--- config.mk ---
export PLATFORM = asap7
export DESIGN_NAME = multi_mode_ff_bank
export DESIGN_NICKNAME = d
export VERILOG_FILES = /design/src/rtl/multi_mode_ff_bank_pkg.sv /design/src/rtl/multi_mode_ff_bank_cell.sv /design/src/rtl/multi_mode_ff_bank.sv
export SDC_FILE = /design/constraint.sdc
export NUM_CORES = 1
export LEC_CHECK = 0
export BUFFER_PORTS_ARGS = -buffer_cell BUFx2_ASAP7_75t_R
export CAP_MARGIN = 30
export CORE_UTILIZATION = 50
export CORNER = TC
export CTS_BUF_LIST = BUFx4_ASAP7_75t_R
export CTS_CLUSTER_SIZE = 30
export DETAILED_ROUTE_END_ITERATION = 8
export PLACE_DENSITY = 0.79
export SYNTH_ARGS = -nofsm -noshare
export SYNTH_HDL_FRONTEND = slang
export SYNTH_SLANG_ARGS = --single-unit
--- constraint.sdc ---
# times in ps, capacitances in fF
create_clock -name clk -period 320 [get_ports clk]
set_input_delay 64 -clock clk [delete_from_list [all_inputs] [get_ports clk]]
set_output_delay 64 -clock clk [all_outputs]
set_load 1 [all_outputs]
--- src/rtl/multi_mode_ff_bank_pkg.sv ---
// Shared mode encodings and the per-bit next-state function for the mode-selectable flip-flop bank.
// Pure combinational helpers; no state, no latency, no backpressure.
package multi_mode_ff_bank_pkg;

  localparam logic [1:0] MODE_SR = 2'b00;
  localparam logic [1:0] MODE_JK = 2'b01;
  localparam logic [1:0] MODE_D  = 2'b10;
  localparam logic [1:0] MODE_T  = 2'b11;

  // SR 11 holds q; the error side effect is handled by the cell, not here.
  function automatic logic ff_next(input logic [1:0] mode, input logic q,
                                   input logic a, input logic b);
    logic nxt;
    nxt = q;
    case (mode)
      MODE_SR: begin
        case ({a, b})
          2'b10:   nxt = 1'b1;
          2'b01:   nxt = 1'b0;
          default: nxt = q;
        endcase
      end
      MODE_JK: begin
        case ({a, b})
          2'b10:   nxt = 1'b1;
          2'b01:   nxt = 1'b0;
          2'b11:   nxt = ~q;
          default: nxt = q;
        endcase
      end
      MODE_D:  nxt = a;
      default: nxt = q ^ a;
    endcase
    return nxt;
  endfunction

endpackage

--- src/rtl/multi_mode_ff_bank_cell.sv ---
// One bank bit: mode-selectable flip-flop plus sticky forbidden-input flag; q updates one edge after sampling.
// No backpressure: en=0 holds state, load overrides everything.
module mm_ff_cell
  import multi_mode_ff_bank_pkg::*;
(
  input  logic       clk,
  input  logic       rst_n,
  input  logic       en,
  input  logic [1:0] mode,
  input  logic       a,
  input  logic       b,
  input  logic       load,
  input  logic       load_val,
  input  logic       err_clr,
  output logic       q,
  output logic       err_flag,
  output logic       forbidden
);

  // Raw strobe: only an enabled, non-load SR cycle can be forbidden.
  assign forbidden = en && !load && (mode == MODE_SR) && a && b;

  always_ff @(posedge clk or negedge rst_n) begin
    if (!rst_n) begin
      q <= 1'b0;
    end else if (load) begin
      q <= load_val;
    end else if (en) begin
      q <= ff_next(mode, q, a, b);
    end
  end

  // Set wins over clear so an event on the clearing edge is never lost.
  always_ff @(posedge clk or negedge rst_n) begin
    if (!rst_n) begin
      err_flag <= 1'b0;
    end else if (forbidden) begin
      err_flag <= 1'b1;
    end else if (err_clr) begin
      err_flag <= 1'b0;
    end
  end

endmodule

--- src/rtl/multi_mode_ff_bank.sv ---
// WIDTH-bit bank of SR/JK/D/T flip-flops with parallel load, sticky error flags and a saturating error counter.
// Latency one edge; no backpressure (en=0 holds, load has priority over en).
module multi_mode_ff_bank
  import multi_mode_ff_bank_pkg::*;
#(
  parameter int WIDTH = 4,
  parameter int CNT_W = 8
) (
  input  logic             clk,
  input  logic             rst_n,
  input  logic             en,
  input  logic [1:0]       mode,
  input  logic [WIDTH-1:0] a,
  input  logic [WIDTH-1:0] b,
  input  logic             load,
  input  logic [WIDTH-1:0] load_val,
  input  logic             err_clr,
  output logic [WIDTH-1:0] q,
  output logic [WIDTH-1:0] qn,
  output logic [WIDTH-1:0] err_flag,
  output logic [CNT_W-1:0] err_cnt
);

  localparam logic [CNT_W-1:0] CNT_MAX = '1;

  logic [WIDTH-1:0] forbidden;
  logic             any_err;

  for (genvar i = 0; i < WIDTH; i++) begin : g_cell
    mm_ff_cell u_cell (
      .clk       (clk),
      .rst_n     (rst_n),
      .en        (en),
      .mode      (mode),
      .a         (a[i]),
      .b         (b[i]),
      .load      (load),
      .load_val  (load_val[i]),
      .err_clr   (err_clr),
      .q         (q[i]),
      .err_flag  (err_flag[i]),
      .forbidden (forbidden[i])
    );
  end

  assign qn      = ~q;
  assign any_err = |forbidden;

  // Counts cycles with any forbidden bit, not bits; sticks at all-ones.
  always_ff @(posedge clk or negedge rst_n) begin
    if (!rst_n) begin
      err_cnt <= '0;
    end else if (any_err && (err_cnt != CNT_MAX)) begin
      err_cnt <= err_cnt + 1'b1;
    end
  end

endmodule

==> flow_summary.yaml <==
synthesis:
  synth_cells: 126
  yosys-top-cells-area: "DFFASRHQNx1, OAI21x1, INVx1, OR4x1, BUFx2"
  ys_seq_area_share_pct: 37.7
  ys_types: 27
  yosys_warnings: 1
  synth_top_area_cell: "DFFASRHQNx1"
  yosys.area_share.simple_pct: 21.5
  synth_fa_ha_area_share_pct: 0
  synthMostInstantiatedCell: "INVx1"
  synth_top_area_share_pct: 37.7
  synth_comb_area_leader: "compound AO/OA/AOI/OAI gates"
  ys_ff_latch: 16
  yosys-top-cells-count: "INVx1, DFFASRHQNx1, OAI21x1"
  synthXorXnorAreaFrac_pct: 4.17
  synth_compound_area_share_pct: 22.9
  synth_async_sr_flop_share_pct: 100
  synth_top_flop_cell: "DFFASRHQNx1"
  syn_area_per_cell_um2: 0.128
  synth_area_um2: 16.1
global_route:
  m3_usage_pct: 12.5
  grt_pass1_vias: 1211
  grt_util_m2_pct: 14.9
  track_usage_pct: 6.64
  grt-busiest-layer: "M2"
  grt_max_degree: 17
  m4_usage_pct: 2.83
  overflow: 0
  grt_pass1_wl_um: 513
final_layout:
  syn2layout_area_growth_pct: 24.2
  finalNonFillerCells: 211
  nets: 191
  stdcell_area_um2: 20.0
  multi_input_area_um2: 7.80
  register_area_um2: 6.07
  antenna_cells: 0
  drive_above_1_share_pct: 35.1
  nFillCells: 176
  fin_util_pct: 65.8
setup_path:
  critical_path.startpoint_type: "flop"
  cp.required_ps: 356
  crit_path_end_kind: "flop"
  worstSetupPathType: "flop to flop"
  crit_path_max_fanout: 5
  cp.arrival_ps: 290
clock_network:
  numCtsBuffers: 3
  insertion_delay_ps: 51
  cts_sinks: 16
  cts_setup_buffers: 0
  hold_buffers: 0
  cts_tree: "done"
  clkTransAtPathRegs_ps: 21
  htreeDepth: 1
  cts-resized-gates: 0
  cts_root_buffer: "BUFx4"
  clockBufferDepth: 2
sta:
  setup_viol: 0
  rsz0062_at_grt: "no"
  maxSlewViolCount: 0
  setup_tns_ps: 0
  finalHoldViolCount: 0
  timing.final.crit_share_pct: 79.4
  maxSlewHeadroom_pct: 78.2
  fin_skew_ps: 2.72
  fin_crit_ps: 254
  fmax_mhz: 3940
  tightestPinTransition_ps: 69.7
routing:
  wirelength_um: 306
  dr.pass1.iters: 2
  drc: 0
  via_per_inst: 6.08
  vias: 1282
  postRouteAntennaNets: 0
  drtIter0Drc: 17
  wl_per_cell_um: 1.45
placement:
  port_buffers: 38
  place_inst: 207
  gp_congestion: 0.481
  hpwlAfterDp_um: 252
  dpl_cell_area_um2: 19.6
floorplan:
  dieArea_um2: 58.8
  core_area_um2: 30.3
  start_util_pct: 53.0
  ioPinCount: 39
  die_w_um: 7.67
  die_h_um: 7.67
  fp-row-count: 20
power:
  power_density_nw_per_um2: 8130
  leakage_nw: 13.1
  power.total_uw: 162
  ir_drop_uv: 4880
job:
  cap_viol_max_count: 0
worst_hold_path:
  hold_class: "input pin to async pin"
status:
  status: "completed"
-- final timing paths --
path,depth (start not counted),slack [ps],startpoint,to
setup / recovery,5,66,err_cnt[1]$_DFFE_PN0P_,err_cnt[3]$_DFFE_PN0P_
hold / removal,1,16,rst_n,err_cnt[6]$_DFFE_PN0P_
setup reg to reg,5,66,err_cnt[1]$_DFFE_PN0P_,err_cnt[3]$_DFFE_PN0P_
hold reg to reg,1,57,g_cell[1].u_cell.err_flag$_DFFE_PN0P_,g_cell[1].u_cell.err_flag$_DFFE_PN0P_
max in group asynchronous,1,284,rst_n,g_cell[2].u_cell.q$_DFFE_PN0P_
min in group clk,2,27,err_clr,g_cell[0].u_cell.err_flag$_DFFE_PN0P_
-- worst max-delay path: stages (launching register included) --
cell and delay [ps]:
DFFASRHQNx1 76, OR4x1 38, NOR2x1 21, OR3x1 42
OR4x1 46, XNOR2x1 14
-- power by group --
part / total, mW / switching, mW / internal [mW]
combinational: 0.0552 / 0.0275 / 0.0277
sequential: 0.0695 / 0.0115 / 0.0579
clock: 0.0377 / 0.0199 / 0.0178
-- placed cells by master, fill, tap and decap left out, drive strengths merged --
cell type	instances
AND2	2
AND3	2
OA211	2
NOR3	1
AO22	2
TIEHI	16
OR4	7
OR3	6
NOR2	7
DFFASRHQN	16
OAI22	4
BUF	41
OAI21	11
INV	25
OA21	4
XNOR2	4
OR2	5
AO32	4
OR5	1
AO21	5
NAND2	6
-- layer usage --
layer / share of wire [%] / wire length [um]
M7: 0 / 0
M6: 0 / 0
M5: 6.9 / 21
M4: 12 / 38
M3: 45 / 139
M2: 35 / 107
-- through the flow --
| stage | hold slack, ps | worst slack [ps] |
|---|---|---|
| 3_3_place_gp | 57.2 | 56.2 |
| 5_1_grt | 17.8 | 58.2 |
| 2_1_floorplan | 42.8 | 76.3 |
| 4_1_cts | 17.3 | 68.5 |
| 6_report | 15.9 | 65.9 |
| 3_5_place_dp | 57.5 | 52.5 |
-- logic make-up (layout without fill, tap and decap cells) --
family | count (synthesis) | count (layout)
simple gates | 37 | 37
other cells | 1 | 16
flops | 16 | 16
buf+inv | 36 | 66
compound gates | 32 | 32
xor+xnor | 4 | 4
-- flip-flops by register name, indices dropped and copies added (netlist names) --
register	flops
err_cnt	8
g_cell.u_cell.err_flag	4
g_cell.u_cell.q	4
-- cell type report --
type,instances,area share (%)
Sequential cell,16,30.4
Tie cell,16,3.51
Tap cell,40,5.84
Multi-Input combinational cell,73,39.1
Timing Repair Buffer,38,13.9
Inverter,24,5.48
Clock inverter,1,0.292
Clock buffer,3,1.53
Note: power is estimated with default switching activity, not from simulation.
